==> src/rtl/shift_cmd_if.sv <==
// Command and result handshake bundle for the shift command sequencer.
// The master side offers commands and consumes results; the slave side is the sequencer.
interface shift_cmd_if;
  logic       cmd_valid;
  logic       cmd_ready;
  logic [3:0] cmd_data;
  logic [1:0] cmd_amt;
  logic       cmd_dir;
  logic [2:0] cmd_repeat;
  logic       res_valid;
  logic       res_ready;
  logic [3:0] res_data;

  modport master (
    output cmd_valid, cmd_data, cmd_amt, cmd_dir, cmd_repeat, res_ready,
    input  cmd_ready, res_valid, res_data
  );

  modport slave (
    input  cmd_valid, cmd_data, cmd_amt, cmd_dir, cmd_repeat, res_ready,
    output cmd_ready, res_valid, res_data
  );
endinterface

==> src/rtl/shift_cmd_sequencer.sv <==
// Queues shift commands and steps an external combinational barrel shifter,
// one pass per cycle, returning the final word over a valid/ready result port.
module shift_cmd_sequencer #(
  parameter int DEPTH = 4
) (
  input  logic                     clk,
  input  logic                     rst_n,
  shift_cmd_if.slave               bus,
  output logic [3:0]               shf_data,
  output logic [1:0]               shf_amt,
  output logic                     shf_dir,
  input  logic [3:0]               shf_result,
  output logic [$clog2(DEPTH):0]   fifo_level,
  output logic                     busy
);
  localparam int AW = $clog2(DEPTH);
  localparam logic [AW:0] FULL = (AW+1)'(DEPTH);

  typedef struct packed {
    logic [3:0] data;
    logic [1:0] amt;
    logic       dir;
    logic [2:0] rep;
  } cmd_t;

  typedef enum logic [1:0] {IDLE, SHIFT, HOLD} state_t;

  cmd_t          mem [DEPTH];
  cmd_t          head;
  logic [AW-1:0] wr_ptr, rd_ptr;
  logic [AW:0]   count;
  logic          push, pop;
  state_t        state;
  logic [2:0]    remaining;
  logic          res_valid_q;
  logic [3:0]    res_data_q;

  // Ready looks at occupancy only, so a pop on a full cycle never admits a push.
  assign bus.cmd_ready = (count < FULL);
  assign push          = bus.cmd_valid && bus.cmd_ready;
  assign pop           = (state == IDLE) && (count != '0);
  assign head          = mem[rd_ptr];
  assign bus.res_valid = res_valid_q;
  assign bus.res_data  = res_data_q;
  assign fifo_level    = count;
  assign busy          = (state != IDLE);

  always_ff @(posedge clk) begin
    if (push) mem[wr_ptr] <= '{data: bus.cmd_data, amt: bus.cmd_amt,
                               dir: bus.cmd_dir, rep: bus.cmd_repeat};
  end

  always_ff @(posedge clk or negedge rst_n) begin
    if (!rst_n) begin
      wr_ptr <= '0;
      rd_ptr <= '0;
      count  <= '0;
    end else begin
      if (push) wr_ptr <= wr_ptr + 1'b1;
      if (pop)  rd_ptr <= rd_ptr + 1'b1;
      if (push && !pop)      count <= count + 1'b1;
      else if (pop && !push) count <= count - 1'b1;
    end
  end

  always_ff @(posedge clk or negedge rst_n) begin
    if (!rst_n) begin
      state       <= IDLE;
      shf_data    <= '0;
      shf_amt     <= '0;
      shf_dir     <= 1'b0;
      remaining   <= '0;
      res_valid_q <= 1'b0;
      res_data_q  <= '0;
    end else begin
      case (state)
        IDLE: if (pop) begin
          shf_data  <= head.data;
          shf_amt   <= head.amt;
          shf_dir   <= head.dir;
          remaining <= head.rep;
          state     <= SHIFT;
        end
        // Shifter output feeds back into its own input for the next pass.
        SHIFT: begin
          shf_data <= shf_result;
          if (remaining == '0) begin
            res_data_q  <= shf_result;
            res_valid_q <= 1'b1;
            state       <= HOLD;
          end else begin
            remaining <= remaining - 3'd1;
          end
        end
        HOLD: if (bus.res_ready) begin
          res_valid_q <= 1'b0;
          state       <= IDLE;
        end
        default: state <= IDLE;
      endcase
    end
  end
endmodule

==> src/flat_wrapper.sv <==
// flat-port wrapper written by rule: the top's interface ports become plain ports
module shift_cmd_sequencer_flat 
#(
  parameter int DEPTH = 4
)
  (clk, rst_n, shf_data, shf_amt, shf_dir, shf_result, fifo_level, busy, bus_cmd_valid, bus_cmd_data, bus_cmd_amt, bus_cmd_dir, bus_cmd_repeat, bus_res_ready, bus_cmd_ready, bus_res_valid, bus_res_data);
  shift_cmd_if bus_i ();
  input  logic clk;
  input  logic rst_n;
  output logic [3:0] shf_data;
  output logic [1:0] shf_amt;
  output logic shf_dir;
  input  logic [3:0] shf_result;
  output logic [$clog2(DEPTH):0] fifo_level;
  output logic busy;
  input wire logic [$bits(bus_i.cmd_valid)-1:0] bus_cmd_valid;
  input wire logic [$bits(bus_i.cmd_data)-1:0] bus_cmd_data;
  input wire logic [$bits(bus_i.cmd_amt)-1:0] bus_cmd_amt;
  input wire logic [$bits(bus_i.cmd_dir)-1:0] bus_cmd_dir;
  input wire logic [$bits(bus_i.cmd_repeat)-1:0] bus_cmd_repeat;
  input wire logic [$bits(bus_i.res_ready)-1:0] bus_res_ready;
  output wire logic [$bits(bus_i.cmd_ready)-1:0] bus_cmd_ready;
  output wire logic [$bits(bus_i.res_valid)-1:0] bus_res_valid;
  output wire logic [$bits(bus_i.res_data)-1:0] bus_res_data;
  assign bus_i.cmd_valid = bus_cmd_valid;
  assign bus_i.cmd_data = bus_cmd_data;
  assign bus_i.cmd_amt = bus_cmd_amt;
  assign bus_i.cmd_dir = bus_cmd_dir;
  assign bus_i.cmd_repeat = bus_cmd_repeat;
  assign bus_i.res_ready = bus_res_ready;
  assign bus_cmd_ready = bus_i.cmd_ready;
  assign bus_res_valid = bus_i.res_valid;
  assign bus_res_data = bus_i.res_data;
  shift_cmd_sequencer #(.DEPTH(DEPTH)) u_core (.clk(clk), .rst_n(rst_n), .bus(bus_i), .shf_data(shf_data), .shf_amt(shf_amt), .shf_dir(shf_dir), .shf_result(shf_result), .fifo_level(fifo_level), .busy(busy));
endmodule
==> config.mk <==
export PLATFORM = asap7
export DESIGN_NAME = shift_cmd_sequencer_flat
export DESIGN_NICKNAME = d
export VERILOG_FILES = /design/src/rtl/shift_cmd_if.sv /design/src/rtl/shift_cmd_sequencer.sv /design/src/flat_wrapper.sv
export SDC_FILE = /design/constraint.sdc
export NUM_CORES = 1
export LEC_CHECK = 0
export ABC_AREA = 1
export BUFFER_PORTS_ARGS = -buffer_cell BUFx4_ASAP7_75t_R
export CELL_PAD_IN_SITES_DETAIL_PLACEMENT = 1
export CELL_PAD_IN_SITES_GLOBAL_PLACEMENT = 2
export CORE_ASPECT_RATIO = 2
export CORE_MARGIN = 1
export CORE_UTILIZATION = 40
export CORNER = TC
export DETAILED_ROUTE_END_ITERATION = 10
export PLACE_DENSITY = 0.89
export SLEW_MARGIN = 20
export SYNTH_ARGS = -nofsm -noshare
export SYNTH_HDL_FRONTEND = slang
export SYNTH_SLANG_ARGS = --single-unit
export TNS_END_PERCENT = 5
==> constraint.sdc <==
# times in ps, capacitances in fF
create_clock -name clk -period 320 [get_ports clk]
set_input_delay 64 -clock clk [delete_from_list [all_inputs] [get_ports clk]]
set_output_delay 64 -clock clk [all_outputs]
set_load 2 [all_outputs]
==> reports/qor.csv, run 1 <==
stage,metric,value,unit
logic_synthesis,synthArstFlopShare,37.5,%
floorplan,rows,56,
global_routing,grt_first_pass_wirelength,1400,um
route,drc,0,
route,vias,2924,
floorplan,io_pins,35,
timing,setup_viol,0,
floorplan,dieArea,167,um^2
floorplan,fp.dieH,17.3,um
power,power_leakage,40.3,nW
power,combPwrFrac,53.4,%
setup_path,cp_max_fo,7,
timing,period_needed,287,ps
logic_synthesis,syn-cell-area,46.9,um^2
place,place_inst,503,
setup_path,start_kind,register,
cells_and_area,seq_area,20.8,um^2
power,power_frac_seq,35.6,%
job,drv_cap,0,
logic_synthesis,syn_inst,341,
logic_synthesis,synthFlopType,DFFHQNx1,
timing,hold_violations,0,
timing,tightestPinTransition,147,ps
timing,fin_skew,4.15,ps
cells_and_area,area_growth,18.4,%
route,drt-initial-drc-count,47,
timing,rsz0062_at_grt,no,
cells_and_area,multi_input_area,23.1,um^2
cells_and_area,fin_cells,517,
clock_network,root_buffer,BUFx4,
clock_network,cts_setup_buffers,0,
setup_path,critPathMaxStageDelay,87,ps
floorplan,die_w,9.66,um
clock_network,clk_path_buf_depth,2,
cells_and_area,layout-drive-gt1-share,34.6,%
global_routing,grt_max_degree,25,
setup_path,critical_path.cell_chain,NAND2x2 > INVx1 > OAI21x1 > FAx1 > INVx1 > OAI21x1 > NAND2x1,
route,ant_nets,0,
floorplan,start_util,40.7,%
setup_path,crit_slowest_cell,DFFASRHQNx1,
cells_and_area,nFillCells,769,
place,port-buffer-count,34,
logic_synthesis,ys_warn_count,1,
clock_network,clk_pin_slew,21,ps
power,switchingPower,0.000558,W
global_routing,grt-ovfl-total,0,
clock_network,cts_tree,done,
logic_synthesis,ys_ff_latch,64,
setup_path,crit_buf_inv,2,
clock_network,cts_made_buffers,9,
place,dpl.hpwl,637,um
setup_path,cp_top_family,flip-flops,
power,switching_share,38.9,%
setup_path,critPathKind,reg -> reg,
timing,hold_ws,7.16,ps
timing,fmax,3480,MHz
timing,fin_crit_sh,89.8,%
timing,max-slew-margin-rel,54.0,%
logic_synthesis,yosys-top-cells-count,"NAND2x1, OA21x2, DFFHQNx1, INVx1, DFFASRHQNx1",
clock_network,cts.sinks,64,
logic_synthesis,synth_largest_area_cell,DFFHQNx1,
setup_path,critPathCaptureType,register,
logic_synthesis,synth_area_leaders,"DFFHQNx1, DFFASRHQNx1, NAND2x1, OA21x2, OAI21x1",
route,wire_per_inst,1.63,um
logic_synthesis,yosysMostFrequentCell,NAND2x1,
logic_synthesis,netlist.area_leader.share,24.9,%
clock_network,cts.repair.resized,0,
timing,setup_tns,0,ps
clock_network,h-tree-depth,3,
power,p_per_area,25800,nW/um^2
hold_path,hp-class,in -> async,
route,routed_wl,841,um
cells_and_area,final_nets,421,
timing,setup_ws,32.7,ps
clock_network,clk_latency,60,ps
power,internal-power,0.000875,W
logic_synthesis,synth.avg_cell_area,0.138,um^2
place,gp_congestion,0.580,
route,first_pass_iters,2,
cells_and_area,diodes,0,
place,place_ws,31.4,ps
logic_synthesis,ys_types,26,
route,via_per_inst,5.66,
power,p_clk_share,11.0,%
power,ir_drop,4.16,mV
floorplan,coreArea,115,um^2
cells_and_area,fin_util,48.2,%
timing,report.final.slew_viol_count,0,
setup_path,worstPathArrival,329,ps
status,status,"finished, final reports clean",
global_routing,grt_use_total,6.70,%
global_routing,grt_pass1_vias,3140,
clock_network,hold_buffers,0,
setup_path,crit_required,362,ps
logic_synthesis,synth_seq_area_share,44.3,%
==> metrics by stage <==
stage          power, W  area, um^2
6_report        0.00143        55.5
4_1_cts         0.00145        55.5
2_1_floorplan   0.00117        47.9
3_5_place_dp    0.00129        54.0
5_1_grt         0.00150        55.5
3_3_place_gp    0.00128        54.0
==> power by group through the flow <==
| stage | combinational (W) | clock, W | sequential [W] |
|---|---|---|---|
| 5_1_grt | 0.000812 | 0.000168 | 0.000517 |
| 6_report | 0.000766 | 0.000157 | 0.000511 |
| 4_1_cts | 0.000776 | 0.000161 | 0.000512 |
| 2_1_floorplan | 0.000660 | 0 | 0.000512 |
| 3_5_place_dp | 0.000772 | 0 | 0.000521 |
| 3_3_place_gp | 0.000764 | 0 | 0.000518 |
==> layout by cell type (no fill, tap or decap), drive strengths merged <==
cell type | Yosys | layout
AND3 | 8 | 8
BUF | 15 | 56
AOI21 | 17 | 17
AND2 | 11 | 11
NAND3 | 6 | 6
NOR2 | 14 | 14
OAI21 | 23 | 23
OA21 | 49 | 49
AO21 | 11 | 11
DFFASRHQN | 24 | 24
NAND2 | 62 | 62
DFFHQN | 40 | 40
INV | 36 | 36
OR3 | 3 | 3
AOI211 | 4 | 4
FA | 1 | 1
OR2 | 11 | 11
TIEHI | 1 | 24
XOR2 | 5 | 5
==> flip-flops by register name (all words and copies together) (netlist names), 3 cells and up <==
| register | cells |
|---|---|
| u_core.remaining | 3 |
| u_core.fifo_level | 3 |
| u_core.bus.res_data | 4 |
| u_core.shf_data | 4 |
| u_core.mem | 40 |
==> worst reg2reg max path, stage delays in order, from the launching register on <==
cell and delay [ps]:
DFFASRHQNx1 87, NAND2x2 43, INVx1 26, OAI21x1 21, FAx1 49, INVx1 17
OAI21x1 13, NAND2x1 15
==> layer usage <==
metal  vias to the layer above  global-route usage (%)  wire, um
M1                        1193                       -         -
M2                        1633                    12.2       281
M3                          69                    15.7       496
M4                          29                    1.69        33
M5                           0                    2.53        28
M6                           0                       0         0
M7                           -                       0         0
==> final cells by class <==
| cell class | instances | share of cell area (%) |
|---|---|---|
| Tie cell | 24 | 1.89 |
| Clock buffer | 14 | 2.70 |
| Tap cell | 112 | 5.88 |
| Multi-Input combinational cell | 225 | 41.6 |
| Inverter | 36 | 2.91 |
| Sequential cell | 64 | 37.4 |
| Timing Repair Buffer | 42 | 7.62 |
==> worst paths after layout <==
check,start,to,slack (ps),depth (start not counted)
max,u_core.fifo_level[2],u_core.fifo_level[1],33,7
min,rst_n,u_core.bus.res_data[0],7,1
max reg2reg,u_core.fifo_level[2],u_core.fifo_level[1],33,7
min reg2reg,u_core.bus.res_valid,u_core.bus.res_valid,58,1
max in group asynchronous,rst_n,u_core.wr_ptr[0],286,1
min in group clk,shf_result[0],u_core.shf_data[0],32,3
==> kinds of logic (layout without fill, tap and decap cells) <==
| family | after synthesis | count (layout) | synth area share (%) |
|---|---|---|---|
| and+or+nand+nor | 115 | 115 | 22.9 |
| AOI/OAI and AO/OA | 104 | 104 | 24.2 |
| DFF | 64 | 64 | 44.3 |
| buffers and inverters | 51 | 92 | 6.37 |
| xor gates and xnor gates | 5 | 5 | 1.71 |
| adders and majority gates | 1 | 1 | 0.435 |
| other | 1 | 24 | 0.0933 |
No activity file was read; power rests on OpenSTA's default activity.
==> run 2: changes to the inputs <==
ABC_AREA = 0   (was 1)
CORE_UTILIZATION = 39   (was 40)
PLACE_DENSITY = 0.88   (was 0.89)
==> reports/qor.csv, run 2 <==
stage,metric,value,unit,change
setup_path,r2r_slack,41,ps,+8 ps
clock_network,clk_latency,62,ps,+2 ps
cells_and_area,layout-drive-gt1-share,28.8,%,-5.8 points
place,dpl_cell_area,50.9,um^2,-5.7%
power,internal-power,0.000892,W,+1.9%
setup_path,critPathCaptureType,register,,
place,port-buffer-count,34,,unchanged
timing,fin_crit_sh,87.2,%,-2.6 points
logic_synthesis,syn-cell-area,44.3,um^2,-5.5%
setup_path,r2r-end,u_core.fifo_level[2],,
timing,setup_ws,41.0,ps,+8.32 ps
status,status,"finished, final reports clean",,
logic_synthesis,synth_area_leaders,"DFFHQNx1, DFFASRHQNx1, AO21x1, NOR2x1, NAND2x1",,
cells_and_area,layout_common_cells,"AO21x1, BUFx4, DFFHQNx1",,
power,switchingPower,0.000463,W,-17%
power,p_per_area,25600,nW/um^2,-0.70%
cells_and_area,final_nets,400,,-5.0%
setup_path,crit_slowest_cell,DFFASRHQNx1,,
cells_and_area,largest_reg_flops,40,,unchanged
setup_path,r2r_start,u_core.fifo_level[2],,
floorplan,die_w,9.54,um,-1.2%
power,finalPower,0.00136,W,-5.5%
logic_synthesis,synthArstFlopShare,37.5,%,unchanged
timing,max-slew-margin-rel,66.9,%,+13 points
route,wire_per_inst,1.73,um,+6.3%
power,power_frac_seq,39.2,%,+3.6 points
floorplan,fp.dieH,17.1,um,-1.4%
logic_synthesis,yosys-top-cells-count,"AO21x1, DFFHQNx1, INVx1, NOR2x1, DFFASRHQNx1",,
logic_synthesis,synthFlopType,DFFHQNx1,,
global_routing,grt_first_pass_wirelength,1390,um,-0.71%
timing,fmax,3580,MHz,+3.0%
place,dpl.hpwl,640,um,+0.33%
cells_and_area,fin_area,52.9,um^2,-4.8%
global_routing,grt_pass1_vias,2974,,-5.3%
cells_and_area,final_common_cell,AO21x1,,
timing,setup_tns,0,ps,unchanged
floorplan,coreArea,111,um^2,-3.2%
clock_network,clk_pin_slew,21,ps,about the same
setup_path,worstPathArrival,327,ps,-2 ps
cells_and_area,nFillCells,730,,-5.1%
floorplan,dieArea,163,um^2,-2.5%
timing,hold_violations,0,,unchanged
power,combPwrFrac,46.7,%,-6.7 points
route,routed_wl,858,um,+2.0%
place,place_ws,45.3,ps,+13.9 ps
timing,hold_ws,6.67,ps,-0.490 ps
clock_network,clk_path_buf_depth,2,,unchanged
setup_path,cp_top_family,flip-flops,,
power,switching_share,34.2,%,-4.8 points
setup_path,cp_max_fo,9,,+2
floorplan,rows,55,,-1.8%
logic_synthesis,synth_seq_area_share,46.8,%,+2.6 points
power,p_clk_share,14.0,%,+3.0 points
logic_synthesis,synth_largest_area_cell,DFFHQNx1,,
place,gp_congestion,0.535,,-7.8%
route,drc,0,,unchanged
logic_synthesis,ys_warn_count,1,,unchanged
timing,tightestPinTransition,106,ps,-41.4 ps
logic_synthesis,ys_types,35,,+35%
global_routing,grt_use_total,7.04,%,+0.34 points
timing,rsz0062_at_grt,no,,
global_routing,grt_max_degree,35,,+40%
timing,period_needed,279,ps,-8.32 ps
logic_synthesis,yosysMostFrequentCell,AO21x1,,
clock_network,h-tree-depth,3,,unchanged
clock_network,cts_tree,done,,
logic_synthesis,netlist.area_leader.share,26.3,%,+1.4 points
logic_synthesis,ys_ff_latch,64,,unchanged
route,ant_nets,0,,unchanged
clock_network,cts.repair.resized,0,,unchanged
clock_network,root_buffer,BUFx4,,
clock_network,hold_buffers,0,,unchanged
route,drt-initial-drc-count,57,,+21%
floorplan,io_pins,35,,unchanged
clock_network,cts.sinks,64,,unchanged
route,via_per_inst,5.82,,+2.9%
global_routing,grt-ovfl-total,0,,unchanged
timing,report.final.slew_viol_count,0,,unchanged
setup_path,crit_buf_inv,1,,-1
job,drv_cap,0,,unchanged
clock_network,cts_made_buffers,9,,unchanged
floorplan,start_util,39.8,%,-0.96 points
logic_synthesis,syn_inst,323,,-5.3%
clock_network,cts_setup_buffers,0,,unchanged
route,vias,2887,,-1.3%
cells_and_area,largest-register,u_core.mem,,
setup_path,critPathKind,reg -> reg,,
logic_synthesis,synth.avg_cell_area,0.137,um^2,-0.20%
power,ir_drop,4.42,mV,+6.2%
setup_path,start_kind,register,,
power,power_leakage,38.6,nW,-4.1%
cells_and_area,diodes,0,,unchanged
setup_path,critPathMaxStageDelay,89,ps,+2 ps
setup_path,critical_path.cell_chain,NAND3x2 > AO21x1 > FAx1 > INVx1 > AND3x1 > OR3x2,,
setup_path,crit_required,368,ps,+6 ps
cells_and_area,area_growth,19.2,%,
setup_path,reg2reg_depth,6,,-1
route,first_pass_iters,3,,+1
timing,setup_viol,0,,unchanged
timing,fin_skew,3.66,ps,-0.483 ps
hold_path,hp-class,in -> async,,
## run 2: worst max path at each step
stage	start	end	slack (ps)	cells past startpoint
2_1_floorplan	u_core.fifo_level[2]	u_core.fifo_level[2]	51	6
3_3_place_gp	u_core.fifo_level[2]	u_core.fifo_level[2]	57	6
3_5_place_dp	u_core.fifo_level[2]	u_core.fifo_level[2]	45	6
4_1_cts	u_core.fifo_level[2]	u_core.fifo_level[2]	43	6
5_1_grt	u_core.fifo_level[2]	u_core.fifo_level[2]	30	6
6_report	u_core.fifo_level[2]	u_core.fifo_level[2]	41	6
## run 2: area by class of cell
cell class	instances	area, um^2	area share (%)
clock inverters	1	0.0729	0.138
repair buffers	43	4.26	8.06
inverters	39	1.72	3.26
flip-flops and latches	64	20.8	39.3
clock buffers	15	1.85	3.50
multi-input cells	200	19.9	37.7
tie cells	24	1.05	1.99
well taps	110	3.21	6.07
## run 2: cells by family after synthesis
group / count (synthesis) / share of synthesized area [%]
simple gates: 98 / 20.9
compound gates: 96 / 21.8
flops: 64 / 46.8
buf+inv: 58 / 8.09
xor+xnor: 5 / 1.84
fa+ha+maj: 1 / 0.461
other cells: 1 / 0.0987
## run 2: power by group through the flow
stage                     Sequential [W]  Clock (W)  Combinational, W
after global routing            0.000539   0.000202          0.000668
after floorplan                 0.000534          0          0.000542
after detailed placement        0.000543          0          0.000636
after global placement          0.000539          0          0.000628
after CTS                       0.000533   0.000193          0.000638
final                           0.000532   0.000190          0.000633
## run 2: metal layers
| layer | global-route usage [%] | vias up | wire length (um) |
|---|---|---|---|
| M5 | 3.27 | 0 | 36 |
| M7 | 0 | - | 0 |
| M2 | 12.2 | 1602 | 301 |
| M6 | 0 | 0 | 0 |
| M3 | 16.5 | 81 | 487 |
| M4 | 1.84 | 33 | 32 |
| M1 | - | 1171 | - |
## run 2: worst reg2reg max path, stage delays in order, from the launching register on
cell and delay, ps:
DFFASRHQNx1 89, NAND3x2 47, AO21x1 40, FAx1 28, INVx1 19, AND3x1 26, OR3x2 17
## run 2: per-stage QoR
| stage | utilization [%] | instances |
|---|---|---|
| floorplan | - | 346 |
| global placement | 45.7 | 480 |
| detailed placement | 45.7 | 480 |
| CTS | 47.4 | 496 |
| global route | 47.4 | 496 |
| finish | 47.4 | 496 |
==> run 3: changes to the inputs <==
CORE_UTILIZATION = 36   (was 39)
PLACE_DENSITY = 0.86   (was 0.88)
clock period = 230 ps   (was 320 ps; I/O delays follow)
==> reports/qor.csv, run 3 (synthesis gave the netlist of run 2 again) <==
stage,metric,value,unit,change
status,status,finished with violations,,
status,violations,negative setup slack,,
timing,rsz0062_at_grt,yes,,
setup_path,crit_required,278,ps,-90 ps
setup_path,critPathMaxStageDelay,64,ps,-25 ps
clock_network,clk_path_buf_depth,2,,unchanged
setup_path,start_kind,register,,
cells_and_area,fin_cells,528,,+6.5%
place,port-buffer-count,34,,unchanged
timing,tightestPinTransition,71.7,ps,-34.2 ps
route,first_pass_iters,3,,unchanged
power,p_per_area,36400,nW/um^2,+42%
floorplan,fp.dieH,17.7,um,+3.6%
global_routing,grt_pass1_vias,3136,,+5.4%
setup_path,critPathKind,reg -> reg,,
timing,period_needed,244,ps,-35.1 ps
global_routing,grt_first_pass_wirelength,1500,um,+7.8%
route,drc,0,,unchanged
floorplan,rows,57,,+3.6%
global_routing,grt_max_degree,25,,-29%
cells_and_area,largest_reg_flops,40,,unchanged
clock_network,cts_tree,done,,
clock_network,cts.sinks,64,,unchanged
setup_path,critPathCaptureType,register,,
cells_and_area,final_nets,428,,+7.0%
timing,fin_crit_sh,106,%,+19 points
setup_path,critical_path.cell_chain,AND2x4 > BUFx3 > AO21x1 > FAx1 > AND5x1 > OR3x2,,
cells_and_area,nFillCells,787,,+7.8%
cells_and_area,layout-drive-gt1-share,34.5,%,+5.8 points
timing,setup_viol,4,,+4
timing,fmax,4100,MHz,+14%
power,ir_drop,7.83,mV,+77%
clock_network,clk_latency,64,ps,+2 ps
timing,fin_skew,3.21,ps,-0.451 ps
floorplan,io_pins,35,,unchanged
setup_path,r2r-end,u_core.fifo_level[2],,
setup_path,reg2reg_depth,6,,unchanged
timing,report.final.slew_viol_count,0,,unchanged
floorplan,dieArea,174,um^2,+7.0%
timing,hold_violations,0,,unchanged
timing,setup_ws,-13.9,ps,-54.9 ps
route,vias,3027,,+4.8%
setup_path,cp_max_fo,2,,-7
route,routed_wl,915,um,+6.6%
cells_and_area,final_common_cell,AO21x1,,
route,drt-initial-drc-count,57,,unchanged
global_routing,grt-ovfl-total,0,,unchanged
setup_path,worstPathArrival,292,ps,-35 ps
cells_and_area,multi_input_area,19.9,um^2,unchanged
timing,max-slew-margin-rel,77.6,%,+11 points
cells_and_area,area_growth,27.6,%,
clock_network,clk_pin_slew,13,ps,-8 ps
cells_and_area,largest-register,u_core.mem,,
power,power_leakage,45.1,nW,+17%
timing,hold_ws,7.64,ps,+0.969 ps
floorplan,coreArea,120,um^2,+7.4%
place,dpl_cell_area,53.2,um^2,+4.5%
route,via_per_inst,5.73,,-1.5%
job,drv_cap,0,,unchanged
cells_and_area,seq_area,20.8,um^2,unchanged
floorplan,start_util,37.0,%,-2.7 points
clock_network,cts_made_buffers,9,,unchanged
power,finalPower,0.00206,W,+52%
route,wire_per_inst,1.73,um,+0.18%
cells_and_area,fin_area,56.6,um^2,+7.0%
floorplan,die_w,9.85,um,+3.2%
route,ant_nets,0,,unchanged
clock_network,h-tree-depth,3,,unchanged
clock_network,root_buffer,BUFx4,,
cells_and_area,diodes,0,,unchanged
place,dpl.hpwl,704,um,+10%
place,gp_congestion,0.536,,+0.28%
cells_and_area,layout_common_cells,"AO21x1, DFFHQNx1, INVx1",,
setup_path,crit_slowest_cell,DFFASRHQNx1,,
setup_path,r2r_slack,-14,ps,-55 ps
hold_path,hp-class,in -> async,,
setup_path,r2r_start,u_core.state[1],,
place,place_inst,504,,+5.0%
global_routing,grt_use_total,6.85,%,-0.19 points
run 3: changes by cell type in the layout (fill, tap and decap cells not counted):
| cell | change |
|---|---|
| INVx3 | +1 |
| BUFx2 | +1 |
| BUFx24 | -1 |
| INVx1 | -4 |
| BUFx4 | -12 |
| BUFx3 | +19 |
| INVx5 | +1 |
| BUFx10 | +7 |
| BUFx4f | +6 |
| BUFx6f | +9 |
| INVx4 | +1 |
run 3: worst max-delay path, delay by kind of cell (launching register included):
family,cells,cell delay [ps]
AND/OR/NAND/NOR,3,91
flip-flops,1,64
adder cells (fa/ha/maj),1,29
AO/OA/AOI/OAI,1,26
buffers and inverters,1,17
run 3: how the worst max path moves through the flow:
| stage | start | to | cells past startpoint |
|---|---|---|---|
| global placement | u_core.fifo_level[2] | u_core.fifo_level[2] | 6 |
| floorplan | u_core.fifo_level[2] | u_core.fifo_level[2] | 6 |
| global route | u_core.state[1] | busy | 4 |
| detailed placement | u_core.fifo_level[2] | u_core.fifo_level[2] | 6 |
| finish | u_core.state[1] | u_core.fifo_level[2] | 6 |
| CTS | u_core.state[1] | busy | 4 |
run 3: what timing repair did:
action,in CTS,in global routing
setup buffers,7,0
gates resized for setup,14,4
hold buffers,1,0
pin swaps,2,0
hold endpoints to repair,24,0
endpoints found under the setup margin,11,22
run 3: metrics by stage:
stage / util [%] / setup TNS [ps] / setup WS, ps
final: 47.3 / -31.5 / -13.9
after CTS: 47.2 / -33.2 / -13.8
after global routing: 47.3 / -81.4 / -18.4
after detailed placement: 44.5 / -15.8 / -7.49
after global placement: 44.5 / -6.52 / -3.72
after floorplan: - / -96.2 / -39.3
run 3: cell type report:
cell class / count / area share, %
clock buffer: 16 / 4.20
inverter: 39 / 3.32
tap: 114 / 5.88
multi-input combinational: 200 / 35.2
tie: 24 / 1.86
sequential: 64 / 36.7
timing repair buffer: 71 / 12.8
run 3: layer usage:
metal,track usage [%],share of wire (%),vias to the layer above,wire (um)
M4,1.30,3.2,34,29
M5,3.55,4.4,0,40
M2,12.0,33,1673,304
M6,0,0,0,0
M1,-,-,1226,-
M3,16.0,59,94,541
M7,0,0,-,0
run 3: where the power goes:
| part | switching [W] | internal (W) | leakage, nW | total, W |
|---|---|---|---|---|
| logic | 0.000455 | 0.000551 | 28.3 | 0.00101 |
| clock network | 0.000124 | 0.000195 | 3.26 | 0.000319 |
| registers | 0.000106 | 0.000626 | 13.5 | 0.000732 |
| total | 0.000685 | 0.00137 | 45.1 | 0.00206 |
